Note: the PDK is modified. The flow below ran on ASAP7 with modified .lib files, in which the cells' delays, pin capacitances and power were randomly rescaled. The results are therefore not those of the original ASAP7. The other PDK files (.lef, .gds, wire RC) are unchanged.

File: src/rtl/hamming74_serial_encoder_if.sv
// hamming74_serial_encoder_if: nibble handshake, error injection and serial link signals of the Hamming(7,4) encoder
//   in_valid/in_ready/in_data      nibble push handshake (push when valid && ready)
//   inject_en/inject_pos           flip one codeword bit at load time (pos 7 = none)
//   ser_ena/ser_bit/frame_start    serial link to the decoder, 8 slots per frame
//   busy/codeword/fifo_count       status and debug
interface hamming74_serial_encoder_if #(
   parameter int FIFO_DEPTH = 4
);
   localparam int CW = $clog2(FIFO_DEPTH) + 1;
   logic          in_valid;
   logic          in_ready;
   logic [3:0]    in_data;
   logic          inject_en;
   logic [2:0]    inject_pos;
   logic          ser_ena;
   logic          ser_bit;
   logic          frame_start;
   logic          busy;
   logic [6:0]    codeword;
   logic [CW-1:0] fifo_count;
   modport master (
      output in_valid, in_data, inject_en, inject_pos,
      input  in_ready, ser_ena, ser_bit, frame_start, busy, codeword, fifo_count
   );
   modport slave (
      input  in_valid, in_data, inject_en, inject_pos,
      output in_ready, ser_ena, ser_bit, frame_start, busy, codeword, fifo_count
   );
endinterface

File: src/rtl/hamming74_serial_encoder.sv
// hamming74_serial_encoder: FIFO-buffered Hamming(7,4) encoder feeding a bit-serial decoder in 8-slot frames
//   clk, rst  clock and synchronous active-high reset
//   bus       slave side of hamming74_serial_encoder_if (handshake in, serial link out)
module hamming74_serial_encoder #(
   parameter int FIFO_DEPTH = 4,
   parameter int IDLE_GAP   = 0
) (
   input logic                       clk,
   input logic                       rst,
   hamming74_serial_encoder_if.slave bus
);
   localparam int AW = $clog2(FIFO_DEPTH);
   localparam int CW = AW + 1;
   localparam logic [CW-1:0] FULL = CW'(FIFO_DEPTH);
   localparam logic [15:0] GAP_LAST = 16'(IDLE_GAP - 1);
   typedef enum logic [1:0] {IDLE, SHIFT, DECODE, GAP} state_t;
   state_t state, state_nx;
   logic [3:0] mem [FIFO_DEPTH];
   logic [AW-1:0] wr_ptr, rd_ptr;
   logic [CW-1:0] count;
   logic [2:0] slot;
   logic [15:0] gap_cnt;
   logic [6:0] cw, flip;
   logic push, pop, empty, full;

   function automatic logic [6:0] encode(input logic [3:0] d);
      return {d[3] ^ d[2] ^ d[0], d[3] ^ d[1] ^ d[0], d[3], d[2] ^ d[1] ^ d[0], d[2], d[1], d[0]};
   endfunction

   assign empty = count == '0;
   assign full  = count == FULL;
   // no bypass: a pop in the same cycle never opens in_ready while full
   assign push  = bus.in_valid && !full;
   assign flip  = bus.inject_en && bus.inject_pos != 3'd7 ? 7'b1 << bus.inject_pos : '0;

   always_ff @(posedge clk) begin
      if (rst) state <= IDLE;
      else     state <= state_nx;
   end

   // pop doubles as the codeword load strobe; every load restarts a frame
   always_comb begin
      state_nx = state;
      pop      = 1'b0;
      case (state)
         IDLE:    pop = !empty;
         SHIFT:   state_nx = slot == 3'd6 ? DECODE : SHIFT;
         DECODE: begin
            pop      = IDLE_GAP == 0 && !empty;
            state_nx = IDLE_GAP > 0 ? GAP : IDLE;
         end
         GAP: begin
            pop      = gap_cnt == GAP_LAST && !empty;
            state_nx = gap_cnt == GAP_LAST ? IDLE : GAP;
         end
      endcase
      if (pop) state_nx = SHIFT;
   end

   // the DECODE slot drives a zero so the decoder's own slot counter sees 8 strobes per frame
   always_comb begin
      bus.ser_ena     = state == SHIFT || state == DECODE;
      bus.ser_bit     = state == SHIFT && cw[slot];
      bus.frame_start = state == SHIFT && slot == 3'd0;
   end

   always_ff @(posedge clk) begin
      if (push) mem[wr_ptr] <= bus.in_data;
   end

   always_ff @(posedge clk) begin
      if (rst) begin
         wr_ptr  <= '0;
         rd_ptr  <= '0;
         count   <= '0;
         slot    <= '0;
         gap_cnt <= '0;
         cw      <= '0;
      end else begin
         if (push) wr_ptr <= wr_ptr + 1'b1;
         if (pop) begin
            rd_ptr <= rd_ptr + 1'b1;
            cw     <= encode(mem[rd_ptr]) ^ flip;
         end
         count   <= count + CW'(push) - CW'(pop);
         slot    <= pop ? 3'd0 : slot + 3'd1;
         gap_cnt <= state == GAP ? gap_cnt + 16'd1 : '0;
      end
   end

   assign bus.in_ready   = !full;
   assign bus.busy       = state != IDLE || !empty;
   assign bus.codeword   = cw;
   assign bus.fifo_count = count;
endmodule

File: src/flat_wrapper.sv
// flat-port wrapper written by rule: the top's interface ports become plain ports
module hamming74_serial_encoder_flat 
#(
   parameter int FIFO_DEPTH = 4,
   parameter int IDLE_GAP   = 0
)
  (clk, rst, bus_in_valid, bus_in_data, bus_inject_en, bus_inject_pos, bus_in_ready, bus_ser_ena, bus_ser_bit, bus_frame_start, bus_busy, bus_codeword, bus_fifo_count);
  hamming74_serial_encoder_if #(.FIFO_DEPTH(FIFO_DEPTH)) bus_i ();
  input logic clk;
  input logic rst;
  input wire logic [$bits(bus_i.in_valid)-1:0] bus_in_valid;
  input wire logic [$bits(bus_i.in_data)-1:0] bus_in_data;
  input wire logic [$bits(bus_i.inject_en)-1:0] bus_inject_en;
  input wire logic [$bits(bus_i.inject_pos)-1:0] bus_inject_pos;
  output wire logic [$bits(bus_i.in_ready)-1:0] bus_in_ready;
  output wire logic [$bits(bus_i.ser_ena)-1:0] bus_ser_ena;
  output wire logic [$bits(bus_i.ser_bit)-1:0] bus_ser_bit;
  output wire logic [$bits(bus_i.frame_start)-1:0] bus_frame_start;
  output wire logic [$bits(bus_i.busy)-1:0] bus_busy;
  output wire logic [$bits(bus_i.codeword)-1:0] bus_codeword;
  output wire logic [$bits(bus_i.fifo_count)-1:0] bus_fifo_count;
  assign bus_i.in_valid = bus_in_valid;
  assign bus_i.in_data = bus_in_data;
  assign bus_i.inject_en = bus_inject_en;
  assign bus_i.inject_pos = bus_inject_pos;
  assign bus_in_ready = bus_i.in_ready;
  assign bus_ser_ena = bus_i.ser_ena;
  assign bus_ser_bit = bus_i.ser_bit;
  assign bus_frame_start = bus_i.frame_start;
  assign bus_busy = bus_i.busy;
  assign bus_codeword = bus_i.codeword;
  assign bus_fifo_count = bus_i.fifo_count;
  hamming74_serial_encoder #(.FIFO_DEPTH(FIFO_DEPTH), .IDLE_GAP(IDLE_GAP)) u_core (.clk(clk), .rst(rst), .bus(bus_i));
endmodule
File: config.mk
export PLATFORM = asap7
export DESIGN_NAME = hamming74_serial_encoder_flat
export DESIGN_NICKNAME = d
export VERILOG_FILES = /design/src/rtl/hamming74_serial_encoder_if.sv /design/src/rtl/hamming74_serial_encoder.sv /design/src/flat_wrapper.sv
export SDC_FILE = /design/constraint.sdc
export NUM_CORES = 1
export LEC_CHECK = 0
export ABC_AREA = 1
export CORE_AREA = 0.5 0.5 14.3 14.5
export CORNER = TC
export DETAILED_ROUTE_END_ITERATION = 12
export DIE_AREA = 0 0 14.8 15
export DONT_BUFFER_PORTS = 1
export GPL_ROUTABILITY_DRIVEN = 0
export PLACE_DENSITY = 0.46
export SYNTH_ARGS = -nofsm -noshare
export SYNTH_HDL_FRONTEND = slang
export SYNTH_SLANG_ARGS = --single-unit
export TC_NLDM_LIB_FILES = /design/modified/asap7sc7p5t_AO_RVT_TT_nldm_211120.lib /design/modified/asap7sc7p5t_INVBUF_RVT_TT_nldm_220122.lib /design/modified/asap7sc7p5t_OA_RVT_TT_nldm_211120.lib /design/modified/asap7sc7p5t_SIMPLE_RVT_TT_nldm_211120.lib /design/modified/asap7sc7p5t_SEQ_RVT_TT_nldm_220123.lib
File: constraint.sdc
# times in ps, capacitances in fF
create_clock -name clk -period 208 [get_ports clk]
set_clock_uncertainty 20 [all_clocks]
set_input_delay 10.4 -clock clk [delete_from_list [all_inputs] [get_ports clk]]
set_output_delay 10.4 -clock clk [all_outputs]
set_load 0.5 [all_outputs]
File: asap7_excerpts/config.mk
# Excerpt of asap7/config.mk
# A value set with ?= is a default, which the design's own settings replace.
export DONT_USE_CELLS          = *x1p*_ASAP7* *xp*_ASAP7*
export DONT_USE_CELLS          += SDF* ICG*
export IO_PLACER_H             ?= M4
export IO_PLACER_V             ?= M5
export MIN_ROUTING_LAYER       ?= M2
export MIN_CLK_ROUTING_LAYER   ?= M4
export MAX_ROUTING_LAYER       ?= M7
File: asap7_excerpts/tech.lef
# Excerpt of asap7/lef/asap7_tech_1x_201209.lef
LAYER M2
  TYPE ROUTING ;
  DIRECTION HORIZONTAL ;
  WIDTH 0.018 ;
  PITCH 0.045 0.036 ;
END M2
LAYER M3
  TYPE ROUTING ;
  DIRECTION VERTICAL ;
  PITCH 0.036 ;
  WIDTH 0.018 ;
END M3
LAYER M4
  TYPE ROUTING ;
  DIRECTION HORIZONTAL ;
  PITCH 0.048 ;
  WIDTH 0.024 ;
END M4
LAYER M5
  TYPE ROUTING ;
  DIRECTION VERTICAL ;
  PITCH 0.048 ;
  WIDTH 0.024 ;
END M5
LAYER M6
  TYPE ROUTING ;
  DIRECTION HORIZONTAL ;
  PITCH 0.064 ;
  WIDTH 0.032 ;
END M6
LAYER M7
  TYPE ROUTING ;
  DIRECTION VERTICAL ;
  PITCH 0.064 ;
  WIDTH 0.032 ;
  TYPE ROUTING ;
  DIRECTION VERTICAL ;
END M7
# Excerpt of asap7/lef/asap7sc7p5t_28_R_1x_220121a.lef
SITE asap7sc7p5t
  CLASS CORE ;
  SIZE 0.054 BY 0.270 ;
END asap7sc7p5t
File: asap7_excerpts/setRC.tcl
# Excerpt of asap7/setRC.tcl
# Resistance in kohm and capacitance in fF, per um of wire. Final timing uses extracted values instead.
set_layer_rc -layer M2 -resistance 4.62311E-02 -capacitance 1.84542E-01
set_layer_rc -layer M3 -resistance 3.63251E-02 -capacitance 1.53955E-01
set_layer_rc -layer M4 -resistance 2.03083E-02 -capacitance 1.89434E-01
set_layer_rc -layer M5 -resistance 1.93005E-02 -capacitance 1.71593E-01
set_layer_rc -layer M6 -resistance 1.18619E-02 -capacitance 1.76146E-01
set_layer_rc -layer M7 -resistance 1.25311E-02 -capacitance 1.47030E-01
set_wire_rc -signal -resistance 3.23151E-02 -capacitance 1.73323E-01
set_wire_rc -clock -resistance 5.13971E-02 -capacitance 1.44549E-01
File: asap7_excerpts/modified/cells.lib
/* Modified .lib (not the original ASAP7 values) */
/* Excerpt of the modified library that the flow read. Cells: for some kinds of gate, the type with
   the most instances after synthesis (run 1). It also covers part of the worst setup path after
   layout (run 1). Delay tables are given for some arcs of that path, cut to the rows and columns
   near its slews and loads. Where several tables fit an arc's edges, the slowest sets its delay;
   tables that set no delay on this path are left out. The other tables are samples, cut to their
   first index points. Units and nominal conditions, the same in each file, are given once.
   Everything else is left out. */
/* /design/modified/asap7sc7p5t_AO_RVT_TT_nldm_211120.lib (modified) */
library (asap7sc7p5t_AO_RVT_TT_nldm_211120) {
  delay_model : table_lookup;
  capacitive_load_unit (1,ff);
  leakage_power_unit : "1pW";
  time_unit : "1ps";
  voltage_unit : "1V";
  nom_voltage : 0.7;
  lu_table_template (delay_template_7x7_x1) {
    variable_1 : input_net_transition;
    variable_2 : total_output_net_capacitance;
  }
  cell (AOI21x1_ASAP7_75t_R) {
    area : 0.11664;
    leakage_power () {
      value : 48.2444;
    }
    pin (Y) {
      direction : output;
      function : "(!A1 * !B) + (!A2 * !B)";
      max_capacitance : 23.04;
      timing () {
        related_pin : "A1";
        timing_sense : negative_unate;
        timing_type : combinational;
        cell_rise (delay_template_7x7_x1) {
          index_1 ("5, 10, 20");
          index_2 ("0.36, 0.72");
          values ( \
            "8.14175, 9.66436", \
            "9.38451, 10.8927", \
            "11.2388, 13.0543" \
          );
        }
      }
    }
    pin (A1) {
      direction : input;
      capacitance : 0.823265;
    }
    pin (A2) {
      direction : input;
      capacitance : 0.712834;
    }
    pin (B) {
      direction : input;
      capacitance : 0.839434;
    }
  }
}
/* /design/modified/asap7sc7p5t_INVBUF_RVT_TT_nldm_220122.lib (modified) */
library (asap7sc7p5t_INVBUF_RVT_TT_nldm_211120) {
  lu_table_template (delay_template_7x7_x1) {
    variable_1 : input_net_transition;
    variable_2 : total_output_net_capacitance;
  }
  cell (BUFx2_ASAP7_75t_R) {
    area : 0.0729;
    leakage_power () {
      value : 107.777;
    }
    pin (Y) {
      direction : output;
      function : "A";
      max_capacitance : 92.16;
      timing () {
        related_pin : "A";
        timing_sense : positive_unate;
        timing_type : combinational;
        cell_fall (delay_template_7x7_x1) {
          index_1 ("10, 20, 40");
          index_2 ("1.44, 2.88");
          values ( \
            "12.4957, 14.3993", \
            "14.7773, 16.6278", \
            "18.7682, 20.7214" \
          );
        }
      }
    }
    pin (A) {
      direction : input;
      capacitance : 0.432766;
    }
  }
  cell (INVx1_ASAP7_75t_R) {
    area : 0.04374;
    leakage_power () {
      value : 37.3459;
    }
    pin (Y) {
      direction : output;
      function : "!A";
      max_capacitance : 46.08;
    }
    pin (A) {
      direction : input;
      capacitance : 0.619928;
    }
  }
  cell (INVx2_ASAP7_75t_R) {
    area : 0.05832;
    pin (Y) {
      direction : output;
      function : "!A";
      max_capacitance : 92.16;
      timing () {
        related_pin : "A";
        timing_sense : negative_unate;
        timing_type : combinational;
        cell_rise (delay_template_7x7_x1) {
          index_1 ("20, 40");
          index_2 ("1.44, 2.88, 5.76");
          values ( \
            "7.74949, 10.3734, 14.5463", \
            "10.4082, 14.0584, 19.4678" \
          );
        }
      }
    }
    pin (A) {
      direction : input;
      capacitance : 1.19281;
    }
  }
}
/* /design/modified/asap7sc7p5t_OA_RVT_TT_nldm_211120.lib (modified) */
library (asap7sc7p5t_OA_RVT_TT_nldm_211120) {
  lu_table_template (delay_template_7x7_x1) {
    variable_1 : input_net_transition;
    variable_2 : total_output_net_capacitance;
  }
  power_lut_template (power_template_7x7_x1) {
    variable_1 : input_transition_time;
    variable_2 : total_output_net_capacitance;
  }
  cell (OAI21x1_ASAP7_75t_R) {
    area : 0.11664;
    leakage_power () {
      value : 85.4519;
    }
    pin (Y) {
      direction : output;
      function : "(!A1 * !A2) + (!B)";
      max_capacitance : 46.08;
      timing () {
        related_pin : "B";
        timing_sense : negative_unate;
        timing_type : combinational;
        when : "(!A1 * A2)";
        cell_rise (delay_template_7x7_x1) {
          index_1 ("5, 10, 20");
          index_2 ("0.72, 1.44");
          values ( \
            "3.58905, 4.5028", \
            "4.63754, 5.62748", \
            "6.13684, 7.48867" \
          );
        }
      }
      internal_power () {
        related_pin : "B";
        when : "(!A1 * A2)";
        rise_power (power_template_7x7_x1) {
          index_1 ("5, 10");
          index_2 ("0.72, 1.44");
          values ( \
            "0.350216, 0.353978", \
            "0.340015, 0.346828" \
          );
        }
      }
    }
    pin (A1) {
      direction : input;
      capacitance : 0.88992;
    }
    pin (A2) {
      direction : input;
      capacitance : 0.761998;
    }
    pin (B) {
      direction : input;
      capacitance : 1.00055;
    }
  }
}
/* /design/modified/asap7sc7p5t_SIMPLE_RVT_TT_nldm_211120.lib (modified) */
library (asap7sc7p5t_SIMPLE_RVT_TT_nldm_211120) {
  lu_table_template (delay_template_7x7_x1) {
    variable_1 : input_net_transition;
    variable_2 : total_output_net_capacitance;
  }
  power_lut_template (power_template_7x7_x1) {
    variable_1 : input_transition_time;
    variable_2 : total_output_net_capacitance;
  }
  cell (AND3x1_ASAP7_75t_R) {
    area : 0.08748;
    leakage_power () {
      value : 73.5548;
    }
    pin (Y) {
      direction : output;
      function : "(A * B * C)";
      max_capacitance : 46.08;
      timing () {
        related_pin : "A";
        timing_sense : positive_unate;
        timing_type : combinational;
        cell_rise (delay_template_7x7_x1) {
          index_1 ("10, 20");
          index_2 ("5.76, 11.52");
          values ( \
            "37.5691, 56.5375", \
            "39.8887, 58.8863" \
          );
        }
      }
    }
    pin (A) {
      direction : input;
      capacitance : 0.536677;
    }
    pin (B) {
      direction : input;
      capacitance : 0.503244;
    }
    pin (C) {
      direction : input;
      capacitance : 0.502584;
    }
  }
  cell (FAx1_ASAP7_75t_R) {
    area : 0.20412;
    leakage_power () {
      value : 161.264;
    }
    pin (CON) {
      direction : output;
      function : "(!A * !B) + (!A * !CI) + (!B * !CI)";
      max_capacitance : 46.08;
      timing () {
        related_pin : "A";
        timing_sense : negative_unate;
        timing_type : combinational;
        cell_rise (delay_template_7x7_x1) {
          index_1 ("5, 10");
          index_2 ("0.72, 1.44");
          values ( \
            "14.3777, 18.5953", \
            "15.5753, 19.8332" \
          );
        }
      }
    }
    pin (SN) {
      direction : output;
      function : "(A * B * !CI) + (A * !B * CI) + (!A * B * CI) + (!A * !B * !CI)";
      max_capacitance : 46.08;
    }
    pin (A) {
      direction : input;
      capacitance : 1.51638;
    }
    pin (B) {
      direction : input;
      capacitance : 1.65727;
    }
    pin (CI) {
      direction : input;
      capacitance : 1.2404;
    }
  }
  cell (NAND2x1_ASAP7_75t_R) {
    area : 0.08748;
    leakage_power () {
      value : 62.9525;
    }
    pin (Y) {
      direction : output;
      function : "(!A) + (!B)";
      max_capacitance : 46.08;
      timing () {
        related_pin : "B";
        timing_sense : negative_unate;
        timing_type : combinational;
        cell_fall (delay_template_7x7_x1) {
          index_1 ("40, 80, 160");
          index_2 ("0.72, 1.44");
          values ( \
            "7.87126, 10.3085", \
            "9.74847, 13.0466", \
            "11.7548, 16.2386" \
          );
        }
      }
    }
    pin (A) {
      direction : input;
      capacitance : 1.0991;
    }
    pin (B) {
      direction : input;
      capacitance : 1.09927;
    }
  }
  cell (NOR2x1_ASAP7_75t_R) {
    area : 0.08748;
    leakage_power () {
      value : 57.444;
    }
    pin (Y) {
      direction : output;
      function : "(!A * !B)";
      max_capacitance : 46.08;
      timing () {
        related_pin : "A";
        timing_sense : negative_unate;
        timing_type : combinational;
        cell_rise (delay_template_7x7_x1) {
          index_1 ("5, 10, 20");
          index_2 ("0.72, 1.44, 2.88");
          values ( \
            "5.41275, 7.04902, 10.2725", \
            "6.28966, 7.93885, 11.1791", \
            "7.68195, 9.51706, 12.7747" \
          );
        }
      }
      internal_power () {
        related_pin : "B";
        rise_power (power_template_7x7_x1) {
          index_1 ("5, 10");
          index_2 ("0.72, 1.44");
          values ( \
            "0.221239, 0.225574", \
            "0.214224, 0.220896" \
          );
        }
      }
    }
    pin (A) {
      direction : input;
      capacitance : 1.07146;
    }
    pin (B) {
      direction : input;
      capacitance : 1.08838;
    }
  }
  cell (OR3x1_ASAP7_75t_R) {
    area : 0.08748;
    leakage_power () {
      value : 68.1627;
    }
    pin (Y) {
      direction : output;
      function : "(A) + (B) + (C)";
      max_capacitance : 46.08;
      timing () {
        related_pin : "B";
        timing_sense : positive_unate;
        timing_type : combinational;
        cell_rise (delay_template_7x7_x1) {
          index_1 ("5, 10, 20");
          index_2 ("2.88, 5.76, 11.52");
          values ( \
            "14.5546, 21.8736, 36.4217", \
            "15.6625, 22.9857, 37.5368", \
            "17.6263, 24.9688, 39.5479" \
          );
        }
      }
    }
    pin (A) {
      direction : input;
      capacitance : 0.449547;
    }
    pin (B) {
      direction : input;
      capacitance : 0.420327;
    }
    pin (C) {
      direction : input;
      capacitance : 0.420544;
    }
  }
  cell (XOR2x2_ASAP7_75t_R) {
    area : 0.16038;
    leakage_power () {
      value : 100.504;
    }
    pin (Y) {
      direction : output;
      function : "(A * !B) + (!A * B)";
      max_capacitance : 92.16;
      timing () {
        related_pin : "A";
        timing_sense : positive_unate;
        timing_type : combinational;
        when : "!B";
        cell_rise (delay_template_7x7_x1) {
          index_1 ("5, 10");
          index_2 ("1.44, 2.88, 5.76");
          values ( \
            "17.9179, 20.9567, 26.1647", \
            "18.8562, 21.893, 27.1009" \
          );
        }
      }
    }
    pin (A) {
      direction : input;
      capacitance : 0.73667;
    }
    pin (B) {
      direction : input;
      capacitance : 0.777625;
    }
  }
}
/* /design/modified/asap7sc7p5t_SEQ_RVT_TT_nldm_220123.lib (modified) */
library (asap7sc7p5t_SEQ_RVT_TT_nldm_220123) {
  lu_table_template (delay_template_7x7) {
    variable_1 : input_net_transition;
    variable_2 : total_output_net_capacitance;
  }
  power_lut_template (passive_power_template_7x1) {
    variable_1 : input_transition_time;
  }
  cell (DFFHQNx1_ASAP7_75t_R) {
    area : 0.2916;
    leakage_power () {
      value : 124.058;
    }
    pin (QN) {
      direction : output;
      function : "IQN";
      max_capacitance : 46.08;
      timing () {
        related_pin : "CLK";
        timing_sense : non_unate;
        timing_type : rising_edge;
        cell_fall (delay_template_7x7) {
          index_1 ("10, 20, 40");
          index_2 ("2.88, 5.76");
          values ( \
            "32.162, 38.7482", \
            "33.8958, 40.4836", \
            "36.8785, 43.4674" \
          );
        }
      }
    }
    pin (CLK) {
      direction : input;
      capacitance : 0.41302;
      internal_power () {
        when : "(!D * !QN)";
        fall_power (passive_power_template_7x1) {
          index_1 ("5, 10");
          values ( \
            "0.832064, 0.827087" \
          );
        }
      }
    }
    pin (D) {
      direction : input;
      capacitance : 0.486175;
    }
    ff (IQN,IQNN) {
      clocked_on : "CLK";
      next_state : "!D";
    }
  }
}
The following results are with the modified .lib, not the original.
* Word-level counts from Yosys, hierarchy flattened *
Memories as Yosys holds them, arrays and structs flattened. A register that Yosys moved wholly into a read port is not among the register bits.
Cells that the tools add are included.

cells by class
  shift operators = 1
  eq/ne operators = 7
  magnitude comparators = 1
  bitwise operators = 8
  muxes and demuxes = 12
  reductions and logical operators = 18
  $add $sub $neg = 6

operators with widths
  kind                     number
  $add A16 B1 Y16 const B  1
  $eq A16 B16 Y1 const B   1
  $mux W2                  4
  $mux W7                  1
  $shl A1 B3 Y7 const A    1
  $xor A7 B7 Y7            1
  $eq A3 B3 Y1 const B     2
  $logic_not A3 Y1         2
  $pmux W2 S3              1
  $reduce_or A2 Y1         3
  $xor A1 B1 Y1            6
  $logic_and A1 B1 Y1      5
  $add A2 B1 Y2 const B    2
  $eq A2 B2 Y1 const B     2
  $lt A3 B4 Y1 const B     1
  $mux W1                  4
  $reduce_bool A4 Y1       1
  $add A3 B1 Y3            1
  $add A3 B1 Y3 const B    1
  $bmux W1 S3              1
  $ne A3 B3 Y1 const B     1
  $reduce_bool A3 Y1       1
  $sub A3 B1 Y3            1
  $eq A2 B1 Y1 const B     1
  other kinds (6)          8

storage, ports and cells
  register bits after elaboration = 35
  memory bits (writable) = 16
  input bits = 11
  output and inout port bits = 15
  memories = 1
  word-level logic and storage cells = 62

memories
  memory      words  bits a word  rd ports  clocked after Yosys merged registers in  write ports  line                            source
  u_core.mem  4      4            1         1                                        1            hamming74_serial_encoder.sv:18  logic [3:0] mem [FIFO_DEPTH];

* Longest topological paths before layout *
Gate-level depths: netlist (run 1).

  word-level depth = 6
  gate-level depth with buffers = 13
  depth with buffers taken out = 11

* Worst setup path after synthesis (run 1) *
Ideal clock, no wire load.

  kind = register -> register
  start = register u_core.gap_cnt[4]
  end = register u_core.count[1] (netlist: u_core.bus.fifo_count[1])
  path slack = 16.5 ps
  arrival = 164.2 ps
  stages on the path, launching flop included = 12
  required time = 180.7 ps
  buffers on the path = 1
  setup time = 7.3 ps
  period minus slack after synthesis = 191.5 ps
  cell sequence = DFFHQNx1 -> NOR2x2 -> NAND2x2 -> INVx3 -> NAND2x2 -> OAI21x1 -> NAND2x2 -> BUFx12f -> NOR2x1 -> INVx1 -> FAx1 -> NOR2x1

between the ends
  longest elaborated chain between the ends = 4

ends and longest elaborated chain
  element                   line                            source
  start: declaration        hamming74_serial_encoder.sv:22  logic [15:0] gap_cnt;
  start signal: assignment  hamming74_serial_encoder.sv:87  gap_cnt <= state == GAP ? gap_cnt + 16'd1 : '0;
  $eq A16 B16 Y1            hamming74_serial_encoder.sv:53  pop = gap_cnt == GAP_LAST && !empty;
  $logic_and A1 B1 Y1       hamming74_serial_encoder.sv:53
  $pmux W1 S2               hamming74_serial_encoder.sv:45  case (state)
  $sub A3 B1 Y3             hamming74_serial_encoder.sv:85  count <= count + CW'(push) - CW'(pop);
  end signal: assignment    hamming74_serial_encoder.sv:85
  end: declaration          hamming74_serial_encoder.sv:20  logic [CW-1:0] count;

No other way between the ends.
A chain may end at the register's enable or synchronous reset.

* Worst setup path in the final report (run 1) *
  start = register u_core.count[1] (netlist: u_core.bus.fifo_count[1])
  end = memory u_core.mem[2][1]

between the ends
  longest elaborated chain between the ends = 5

ends and longest elaborated chain
  element                        line                            source
  $eq A3 B3 Y1                   hamming74_serial_encoder.sv:31  assign full = count == FULL;
  $logic_not A1 Y1               -
  net bus_in_ready               flat_wrapper.sv:15              output wire logic [$bits(bus_i.in_ready)-1:0] bus_in_ready;
  $logic_and A1 B1 Y1            hamming74_serial_encoder.sv:33  assign push = bus.in_valid && !full;
  $mux W1                        hamming74_serial_encoder.sv:68  if (push) mem[wr_ptr] <= bus.in_data;
  $mux W1 (implied by the code)  hamming74_serial_encoder.sv:68
  end: declaration               hamming74_serial_encoder.sv:18

The timed path passes the listed nets, and every way through them passes these cells.

* The excerpt's cells in the synthesized netlist (run 1) *
cells by type
  cell type         number  total area (um2)
  DFFHQNx1          53      15.455
  NOR2x1            48      4.199
  NAND2x1           44      3.849
  OAI21x1           39      4.549
  INVx1             33      1.443
  AND3x1            18      1.575
  OR3x1             15      1.312
  AOI21x1           10      1.166
  INVx2             8       0.467
  XOR2x2            6       0.962
  BUFx2             6       0.437
  FAx1              1       0.204
  other types (23)  60      7.538
  total             341     43.157

* Worst setup path after layout (run 1), arc by arc *
Loads are pin plus wire capacitance. Wire resistance can move a delay away from a plain table lookup.

start of the path
  kind = register -> register
  launch clock arrival = 35.7 ps

arc by arc
  cell type  pins       transitions   input wire delay (ps)  input transition (ps)  fanout  load capacitance (fF)  arc delay (ps)
  DFFHQNx1   CLK to QN  rise to fall  0.0                    18.1                   3       3.77                   35.5
  INVx2      A to Y     fall to rise  0.2                    22.4                   3       1.52                   8.2
  OR3x1      B to Y     rise to rise  0.1                    8.9                    2       3.22                   16.1
  NAND2x2    B to Y     rise to fall  0.5                    20.9                   5       4.91                   9.8
  INVx1      A to Y     fall to rise  1.0                    13.9                   3       2.44                   11.9
  AND3x1     A to Y     rise to rise  0.2                    17.7                   8       8.85                   48.3
  NAND2x1    B to Y     rise to fall  2.5                    72.4                   1       0.63                   9.0
  BUFx2      A to Y     fall to fall  0.1                    11.3                   1       1.04                   12.2
  OAI21x1    B to Y     fall to rise  0.1                    5.1                    1       0.53                   3.4
  BUFx2      A to Y     rise to rise  0.0                    12.5                   1       0.62                   11.1

end of the path
  arrival = 205.7 ps
  required time = 217.6 ps
  path slack = 11.8 ps

The following results are with the modified .lib, not the original.
==> impl_metrics.json, run 1 <==
{
  "yosys.cell_types.count": 35,
  "dieWidth_um": 14.8,
  "vias_per_cell": 5.45,
  "routed_wire_length_per_instance_um": 1.46,
  "wl_m2_um": 297,
  "worst-slew-pin-transition_ps": 72.4,
  "rsz_0062_raised_after_global_routing": "false",
  "final_layout_size_suffix_gt1_share_pct": 31.6,
  "cts-htree-levels": 2,
  "cts_post_setup_buffers_inserted": 0,
  "power_switching_mw": 0.488,
  "ys_async_sr_fraction_pct": 0,
  "numPortBuffers": 0,
  "m3WireLength_um": 363,
  "synth.cells.most_frequent": "DFFHQNx1_ASAP7_75t_R (53), NOR2x1_ASAP7_75t_R (48), NAND2x1_ASAP7_75t_R (44)",
  "cell_types_occupying_the_most_area_after_synthesis": "DFFHQNx1_ASAP7_75t_R (36%), OAI21x1_ASAP7_75t_R (11%), NOR2x1_ASAP7_75t_R (9.7%)",
  "crit_path_max_cell_delay_ps": 48,
  "power.share.sequential_pct": 47.0,
  "std_cell_rows": 51,
  "antennaDiodeCount": 0,
  "nets": 407,
  "cts_hold_buf": 56,
  "max_freq_mhz": 5100,
  "drcViolationCount": 0,
  "timing.critical_path.cells": "INVx2 > OR3x1 > NAND2x2 > INVx1 > AND3x1 > NAND2x1 > BUFx2 > OAI21x1 > BUFx2",
  "gate_power_share_pct": 43.3,
  "ys_dominant_reg_cell": "DFFHQNx1_ASAP7_75t_R",
  "globalRoute.totalOverflow": 0,
  "critical_path.max_fanout": 8,
  "clock_tree.root_cell": "BUFx4_ASAP7_75t_R",
  "finalHoldViolations": 0,
  "vdd.ir_drop.worst_uv": 5560,
  "clk_slew_on_worst_s_h_paths_ps": 18,
  "pin_count_of_the_biggest_net_entering_global_routing": 17,
  "cts_inserted_buffers": 5,
  "count_leader_synth": "DFFHQNx1_ASAP7_75t_R",
  "mapped_area_sq_um": 43.2,
  "run_status": "finished clean",
  "drtAntennaViolNets": 0,
  "avg_inst_size_synth_sq_um": 0.127,
  "final-setup-viol-count": 0,
  "post_cts_resized": 0,
  "hold_path_class": "in2reg",
  "fill_cells": 844,
  "setup_total_negative_slack_ps": 0,
  "dpl.hpwl_um": 566,
  "cp_slowest_cell": "AND3x1_ASAP7_75t_R",
  "yosysSeqAreaShare_pct": 35.8,
  "final.period_utilization_pct": 94.3,
  "switching_share_pct": 31.3,
  "first_pass_grt_wire_length_mm": 1.22,
  "tritoncts": "done",
  "final.min_clock_period_ps": 196,
  "insertion_delay_ps": 36,
  "clk_path_buf_depth": 2,
  "worstPathRequired_ps": 218,
  "mappedNetlistNets": 353,
  "worstSetupPathType": "reg2reg",
  "number_of_iterations_in_the_first_detailed_routing_pass": 2,
  "start_kind": "flop",
  "critical_path_arrival_ps": 206,
  "slew_margin_rel_pct": 77.4,
  "max_cap_violations": 0,
  "design.die.area_sq_um": 222,
  "clkPwrFrac_pct": 9.7,
  "postSynthCellCount": 341,
  "postSynthRegisterBits": 53,
  "dr.first_iter.drc_count": 8,
  "areaGrowthSynthToFinish_pct": 15.5,
  "drt_wl_total_um": 729,
  "multi_input_comb_area_sq_um": 23.9,
  "top_level_ports": 26,
  "hold_slack_ps": 1.75,
  "power.static_leakage_nw": 25.2,
  "post-synth-top-area-cell": "DFFHQNx1_ASAP7_75t_R",
  "powerDensity_mw_per_mm2": 31300,
  "internal_power_mw": 1.07,
  "critical_path.most_common_cell": "BUFx2_ASAP7_75t_R",
  "die-height_um": 15,
  "floorplan.core_area_sq_um": 189,
  "initial_core_util_pct": 22.9,
  "dr_wl_m4_um": 31,
  "worst_setup_path_end_kind": "flop",
  "route.vias.total": 2716,
  "yosysWarningCount": 1,
  "synth_top_cell_area_share_pct": 35.8,
  "seqCellArea_sq_um": 15.5,
  "clock_sinks": 53,
  "finalMaxSlewViolations": 0,
  "grt_pass1_vias": 2694,
  "grt.total_usage_pct": 4.38
}
[placed cells by master, fill, tap and decap left out, types with 10 or more instances in the layout]
master	synthesis	layout
NOR2x1_ASAP7_75t_R	48	48
BUFx2_ASAP7_75t_R	6	57
OAI21x1_ASAP7_75t_R	39	39
AOI21x1_ASAP7_75t_R	10	10
AND3x1_ASAP7_75t_R	18	18
OR3x1_ASAP7_75t_R	15	15
OA21x2_ASAP7_75t_R	16	16
INVx2_ASAP7_75t_R	8	10
DFFHQNx1_ASAP7_75t_R	53	53
INVx1_ASAP7_75t_R	33	33
NAND2x1_ASAP7_75t_R	44	44
[metrics by stage]
| step | instance area [sq um] | cells | utilization, % | worst slack, ps | power, mW |
|---|---|---|---|---|---|
| 3_3_place_gp | 45.1 | 434 | 23.9 | 20.8 | 1.36 |
| 6_report | 49.8 | 498 | 26.4 | 11.8 | 1.56 |
| 3_5_place_dp | 45.1 | 434 | 23.9 | 21.0 | 1.36 |
| 2_1_floorplan | 43.2 | 341 | - | 16.5 | 1.33 |
| 5_1_grt | 49.8 | 498 | 26.4 | 0.456 | 1.63 |
| 4_1_cts | 49.8 | 498 | 26.4 | 11.2 | 1.58 |
[path summary, 6_finish.rpt]
kind / depth (start not counted) / start / slack (ps) / to
worst min register to register: 1 / u_core.bus.codeword[0] / 13 / u_core.bus.codeword[0]
worst max register to register: 9 / u_core.bus.fifo_count[1] / 12 / u_core.mem[2][1]
worst min-delay path: 6 / rst / 2 / u_core.bus.fifo_count[1]
worst max-delay path: 9 / u_core.bus.fifo_count[1] / 12 / u_core.mem[2][1]
[power groups by stage]
stage          combinational (mW)  clock (mW)  sequential (mW)
2_1_floorplan               0.596           0            0.737
3_3_place_gp                0.608           0            0.752
3_5_place_dp                0.610           0            0.752
4_1_cts                     0.687       0.157            0.736
5_1_grt                     0.719       0.167            0.741
6_report                    0.676       0.152            0.734
[layout make-up]
type | instances | area share, %
Clock inverter | 2 | 0.234
Clock buffer | 6 | 1.17
Multi-Input combinational cell | 228 | 48.0
Sequential cell | 53 | 31.0
Inverter | 46 | 4.59
Tap cell | 102 | 5.97
Timing Repair Buffer | 61 | 9.07
[per-layer routing]
metal	vias up	global-route usage [%]	part of all wire (%)
M4	23	1.53	4.3
M3	65	8.72	50
M7	-	0	0
M2	1444	9.32	41
M5	0	1.82	4.8
M6	0	0	0
M1	1184	-	-
[sequential cells by signal (all words and copies together), names as in the netlist, named ones only]
| name | flops |
|---|---|
| u_core.gap_cnt | 16 |
| u_core.mem | 16 |
| u_core.bus.codeword | 7 |
| u_core.bus.fifo_count | 3 |
| u_core.slot | 3 |
| u_core.rd_ptr | 2 |
| u_core.state | 2 |
| u_core.wr_ptr | 2 |
[kinds of logic (layout without fill, tap and decap cells)]
family | count (synthesis) | after routing | synth area share [%]
compound gates | 71 | 71 | 18.8
fa+ha+maj | 1 | 1 | 0.473
flops | 53 | 53 | 35.8
xor+xnor | 10 | 10 | 3.75
simple gates | 146 | 146 | 32.4
buf+inv | 60 | 115 | 8.82
[critical path: cells and delay by family, from the launching register on]
family          cells  cell delay [ps]
buf+inv             4               43
simple gates        4               83
compound gates      1                3
flops               1               35
Note: power is estimated with default switching activity, not from simulation.
==> inputs of run 2 (changes only) <==
--- a/config.mk
+++ b/config.mk
@@ -6,13 +6,13 @@
 export NUM_CORES = 1
 export LEC_CHECK = 0
 export ABC_AREA = 1
+export BUFFER_PORTS_ARGS = -buffer_cell BUFx4_ASAP7_75t_R
 export CORE_AREA = 0.5 0.5 14.3 14.5
 export CORNER = TC
 export DETAILED_ROUTE_END_ITERATION = 12
 export DIE_AREA = 0 0 14.8 15
-export DONT_BUFFER_PORTS = 1
 export GPL_ROUTABILITY_DRIVEN = 0
-export PLACE_DENSITY = 0.46
+export PLACE_DENSITY = 0.48
 export SYNTH_ARGS = -nofsm -noshare
 export SYNTH_HDL_FRONTEND = slang
 export SYNTH_SLANG_ARGS = --single-unit
==> constraint.sdc (replaced) <==
# times in ps, capacitances in fF
create_clock -name clk -period 182 [get_ports clk]
set_clock_uncertainty 20 [all_clocks]
set_input_delay 9.1 -clock clk [delete_from_list [all_inputs] [get_ports clk]]
set_output_delay 9.1 -clock clk [all_outputs]
set_load 0.5 [all_outputs]
The following results are with the modified .lib, not the original.
==> impl_metrics.json, run 2 (synthesis gave the netlist of run 1 again) <==
{
  "run_status": "finished clean",
  "drcViolationCount": 0,
  "insertion_delay_ps": 36,
  "routed_wire_length_per_instance_um": 1.39,
  "ff2ff_path_depth": 9,
  "cts-htree-levels": 2,
  "vdd.ir_drop.worst_uv": 6000,
  "grt.total_usage_pct": 4.26,
  "tritoncts": "done",
  "place.detailed.instances": 481,
  "design.die.area_sq_um": 222,
  "final-setup-viol-count": 0,
  "layoutNonFillerInstCount": 520,
  "final.min_clock_period_ps": 180,
  "globalRoute.totalOverflow": 0,
  "max_freq_mhz": 5560,
  "worst_hold_path_stage_count": 6,
  "critical_path_arrival_ps": 191,
  "numPortBuffers": 25,
  "layout_common_cells": "DFFHQNx1_ASAP7_75t_R (53), NOR2x1_ASAP7_75t_R (46), NAND2x1_ASAP7_75t_R (43), OAI21x1_ASAP7_75t_R (39), BUFx3_ASAP7_75t_R (32)",
  "final_instance_area_sq_um": 53.1,
  "final_layout_size_suffix_gt1_share_pct": 36.6,
  "rsz_0062_raised_after_global_routing": "true",
  "hold_path_class": "in2reg",
  "number_of_iterations_in_the_first_detailed_routing_pass": 4,
  "whs_endpoint": "u_core.mem[2][0]",
  "dieWidth_um": 14.8,
  "powerDensity_mw_per_mm2": 35100,
  "nets": 429,
  "start_kind": "flop",
  "clock_sinks": 53,
  "timing.hold.worst.start": "bus_in_data[0]",
  "worstPathRequired_ps": 193,
  "floorplan.core_area_sq_um": 189,
  "die-height_um": 15,
  "timing.rr.end": "u_core.bus.fifo_count[1]",
  "route.vias.total": 2791,
  "hold_slack_ps": 2.75,
  "worstSetupPathType": "reg2reg",
  "finalMaxSlewViolations": 0,
  "worst-slew-pin-transition_ps": 37.1,
  "reg2reg_slack_ps": 2,
  "std_cell_rows": 51,
  "dr.first_iter.drc_count": 27,
  "clk_path_buf_depth": 2,
  "finalHoldViolations": 0,
  "grt_pass1_vias": 2794,
  "initial_core_util_pct": 22.9,
  "detailed_place.area_sq_um": 49.8,
  "slew_margin_rel_pct": 88.4,
  "vias_per_cell": 5.37,
  "areaGrowthSynthToFinish_pct": 23.1,
  "worst_setup_path_end_kind": "flop",
  "final_core_utilization_pct": 28.1,
  "cts_inserted_buffers": 5,
  "critical_path.max_fanout": 3,
  "drt_wl_total_um": 721,
  "antennaDiodeCount": 0,
  "top_level_ports": 26,
  "power.static_leakage_nw": 30.8,
  "dpl.hpwl_um": 571,
  "clock_tree.root_cell": "BUFx4_ASAP7_75t_R",
  "pin_count_of_the_biggest_net_entering_global_routing": 17,
  "most_common_cell_after_layout_fill_and_taps_aside": "DFFHQNx1_ASAP7_75t_R",
  "final.period_utilization_pct": 98.7,
  "worstReg2RegStart": "u_core.bus.fifo_count[0]",
  "clk_slew_on_worst_s_h_paths_ps": 19,
  "first_pass_grt_wire_length_mm": 1.21,
  "drtAntennaViolNets": 0,
  "max_cap_violations": 0,
  "p_total_mw": 1.86
}
## run 2: cell count changes in the layout (fill, tap and decap cells not counted), moves of 2 or more
cell	change
NOR2x2_ASAP7_75t_R	+2
NOR2x1_ASAP7_75t_R	-2
BUFx6f_ASAP7_75t_R	+4
INVx1_ASAP7_75t_R	-3
BUFx4_ASAP7_75t_R	+24
BUFx2_ASAP7_75t_R	-34
BUFx3_ASAP7_75t_R	+27
## run 2: where the power goes
group | internal (mW) | switching (mW) | leakage (nW) | total (mW)
Clock | 0.0740 | 0.106 | 0.656 | 0.180
Sequential | 0.751 | 0.0782 | 6.40 | 0.830
Combinational | 0.466 | 0.388 | 23.7 | 0.854
Total | 1.29 | 0.573 | 30.8 | 1.86
## run 2: area by class of cell
class                           count  area (sq um)
Sequential cell                    53          15.5
Clock inverter                      2         0.160
Timing Repair Buffer               83          7.55
Fill cell                         849           136
Inverter                           46          2.33
Clock buffer                        6         0.583
Tap cell                          102          2.97
Multi-Input combinational cell    228          24.1
## run 2: per-layer routing
layer | GRT usage [%] | up-vias | wire [um]
M7 | 0 | - | 0
M6 | 0 | 0 | 0
M5 | 1.25 | 0 | 16
M4 | 1.38 | 23 | 26
M3 | 8.72 | 58 | 366
M2 | 9.34 | 1481 | 313
M1 | - | 1229 | -
## run 2: how the worst max path moves through the flow
stage	start	to	slack [ps]	depth (start not counted)
final	u_core.bus.fifo_count[0]	u_core.bus.fifo_count[1]	2	9
after global routing	u_core.bus.fifo_count[0]	u_core.bus.fifo_count[1]	-3	9
after CTS	u_core.slot[1]	bus_ser_bit	0.4	6
after detailed placement	u_core.gap_cnt[8]	u_core.bus.fifo_count[1]	-4	10
after global placement	u_core.gap_cnt[8]	u_core.bus.fifo_count[1]	-0.9	10
after floorplan	u_core.gap_cnt[4]	u_core.bus.fifo_count[1]	-6	11
## run 2: critical path, stage by stage (launching register included)
cell	delay (ps)
DFFHQNx1_ASAP7_75t_R	34
INVx4_ASAP7_75t_R	5
OR3x1_ASAP7_75t_R	19
AND2x6_ASAP7_75t_R	21
INVx2_ASAP7_75t_R	5
OAI21x1_ASAP7_75t_R	7
NAND2x1_ASAP7_75t_R	10
NOR2x1_ASAP7_75t_R	8
FAx1_ASAP7_75t_R	35
NOR2x1_ASAP7_75t_R	8
## run 2: repair_timing
item,4_1_cts,5_1_grt
endpoints found under the hold margin,32,0
resized for setup,2,3
setup buffers,3,6
pin swaps,3,10
hold buffers,22,0
endpoints found under the setup margin,4,7
## run 2: metrics by stage
| step | setup WS, ps | setup TNS (ps) |
|---|---|---|
| after CTS | 0.421 | 0 |
| final | 2.30 | 0 |
| after floorplan | -6.07 | -8.57 |
| after global routing | -3.25 | -8.48 |
| after detailed placement | -3.74 | -4.06 |
| after global placement | -0.862 | -0.862 |
==> inputs of run 3 (changes only) <==
--- a/config.mk
+++ b/config.mk
@@ -12,6 +12,7 @@
 export DETAILED_ROUTE_END_ITERATION = 12
 export DIE_AREA = 0 0 14.8 15
 export GPL_ROUTABILITY_DRIVEN = 0
+export MAX_ROUTING_LAYER = M5
 export PLACE_DENSITY = 0.48
 export SYNTH_ARGS = -nofsm -noshare
 export SYNTH_HDL_FRONTEND = slang
The following results are with the modified .lib, not the original.
==> impl_metrics.json, run 3 (synthesis gave the netlist of run 1 again) <==
{
  "crit_path_buf_inv_count": 1,
  "fill_cells": 860,
  "dpl.hpwl_um": 577,
  "hold_path_class": "in2reg",
  "wl_m2_um": 306,
  "crit_family": "simple AND/OR/NAND/NOR gates",
  "initial_core_util_pct": 22.9,
  "worst_setup_path_end_kind": "flop",
  "cts-htree-levels": 2,
  "grt_pass1_vias": 2850,
  "clock_tree.root_cell": "BUFx4_ASAP7_75t_R",
  "critical_path_arrival_ps": 188,
  "hold_slack_ps": 2.16,
  "top_level_ports": 26,
  "vias_per_cell": 5.41,
  "clock_sinks": 53,
  "number_of_iterations_in_the_first_detailed_routing_pass": 2,
  "route.vias.total": 2820,
  "power.static_leakage_nw": 31.5,
  "m3WireLength_um": 366,
  "critical_path.most_common_cell": "NOR2x1_ASAP7_75t_R",
  "cp_slowest_cell": "FAx1_ASAP7_75t_R",
  "finalMaxSlewViolations": 0,
  "numPortBuffers": 25,
  "floorplan.core_area_sq_um": 189,
  "layoutNonFillerInstCount": 521,
  "grt.total_usage_pct": 5.52,
  "max_freq_mhz": 5580,
  "final-setup-viol-count": 0,
  "clk_slew_on_worst_s_h_paths_ps": 17,
  "place.detailed.instances": 482,
  "worstPathRequired_ps": 191,
  "dr_wl_m4_um": 28,
  "finalHoldViolations": 0,
  "die-height_um": 15,
  "layout_common_cells": "DFFHQNx1_ASAP7_75t_R (52), NOR2x1_ASAP7_75t_R (46), NAND2x1_ASAP7_75t_R (43), OAI21x1_ASAP7_75t_R (39), BUFx3_ASAP7_75t_R (30)",
  "dieWidth_um": 14.8,
  "timing.critical_path.cells": "NOR2x1 > INVx2 > NOR2x2 > NAND2x2 > OAI21x1 > NAND3x1 > NAND2x1 > NOR2x1 > FAx1 > NOR2x1",
  "routed_wire_length_per_instance_um": 1.38,
  "p_total_mw": 1.96,
  "drt_wl_total_um": 718,
  "start_kind": "flop",
  "pin_count_of_the_biggest_net_entering_global_routing": 17,
  "max_cap_violations": 0,
  "worst-slew-pin-transition_ps": 37.0,
  "fin_worst_setup_slack_ps": 2.81,
  "final_layout_size_suffix_gt1_share_pct": 37.2,
  "nets": 430,
  "slew_margin_rel_pct": 88.4,
  "run_status": "finished clean",
  "tritoncts": "done",
  "design.die.area_sq_um": 222,
  "drcViolationCount": 0,
  "detailed_place.area_sq_um": 49.9,
  "final.min_clock_period_ps": 179,
  "insertion_delay_ps": 36,
  "vdd.ir_drop.worst_uv": 6410,
  "antennaDiodeCount": 0,
  "dr.first_iter.drc_count": 42,
  "std_cell_rows": 51,
  "powerDensity_mw_per_mm2": 36400,
  "worstSetupPathType": "reg2reg",
  "rsz_0062_raised_after_global_routing": "true",
  "first_pass_grt_wire_length_mm": 1.22,
  "detailedPlace.worstSlack_ps": -3.61,
  "final_instance_area_sq_um": 53.8,
  "crit_path_max_cell_delay_ps": 35,
  "final.period_utilization_pct": 98.5,
  "globalRoute.totalOverflow": 0,
  "critical_path.max_fanout": 3,
  "areaGrowthSynthToFinish_pct": 24.6,
  "most_common_cell_after_layout_fill_and_taps_aside": "DFFHQNx1_ASAP7_75t_R",
  "drtAntennaViolNets": 0,
  "cts_inserted_buffers": 5,
  "clk_path_buf_depth": 2
}
==> run 3: timing repair <==
action	CTS	global route
setup endpoints to repair	5	12
hold buffers	25	0
setup buffers	4	2
pin swaps	2	4
resized for setup	5	7
endpoints found under the hold margin	32	0
==> run 3: where the power goes <==
part / internal, mW / switching (mW) / leakage (nW)
sequential: 0.753 / 0.0795 / 6.43
combinational: 0.484 / 0.393 / 23.9
clock: 0.146 / 0.103 / 1.20
total: 1.38 / 0.576 / 31.5
==> run 3: path summary, 6_finish.rpt <==
| path | start | end | slack (ps) | cells past startpoint |
|---|---|---|---|---|
| max | u_core.gap_cnt[3] | u_core.bus.fifo_count[1] | 3 | 10 |
| min | bus_inject_en | u_core.bus.codeword[5] | 2 | 8 |
| max reg2reg | u_core.gap_cnt[3] | u_core.bus.fifo_count[1] | 3 | 10 |
| min reg2reg | u_core.mem[0][3] | u_core.mem[0][3] | 7 | 1 |
==> run 3: metrics by stage <==
stage	TNS, ps	util [%]
2_1_floorplan	-8.57	-
3_3_place_gp	-0.910	26.4
3_5_place_dp	-3.61	26.4
4_1_cts	-0.229	28.2
5_1_grt	-13.4	28.5
6_report	0	28.5
==> run 3: layout make-up <==
class / instances / area [sq um] / share of cell area, %
Multi-Input combinational cell: 228 / 24.1 / 44.8
Clock inverter: 1 / 0.0729 / 0.136
Tap cell: 102 / 2.97 / 5.53
Clock buffer: 7 / 1.06 / 1.98
Inverter: 46 / 2.39 / 4.45
Timing Repair Buffer: 84 / 7.71 / 14.3
Sequential cell: 53 / 15.5 / 28.8
==> run 3: layer usage <==
| layer | track usage [%] | vias to the layer above | share of wire [%] |
|---|---|---|---|
| M3 | 8.92 | 57 | 51 |
| M4 | 1.40 | 21 | 3.9 |
| M5 | 1.09 | 0 | 2.2 |
| M7 | - | - | 0 |
| M1 | - | 1230 | - |
| M2 | 9.15 | 1512 | 43 |
| M6 | - | 0 | 0 |
==> run 3: worst reg2reg max path: stages, from the launching register on <==
cell and delay (ps):
DFFHQNx1_ASAP7_75t_R 31, NOR2x1_ASAP7_75t_R 13, INVx2_ASAP7_75t_R 8, NOR2x2_ASAP7_75t_R 7, NAND2x2_ASAP7_75t_R 5, OAI21x1_ASAP7_75t_R 16
NAND3x1_ASAP7_75t_R 11, NAND2x1_ASAP7_75t_R 11, NOR2x1_ASAP7_75t_R 8, FAx1_ASAP7_75t_R 35, NOR2x1_ASAP7_75t_R 8
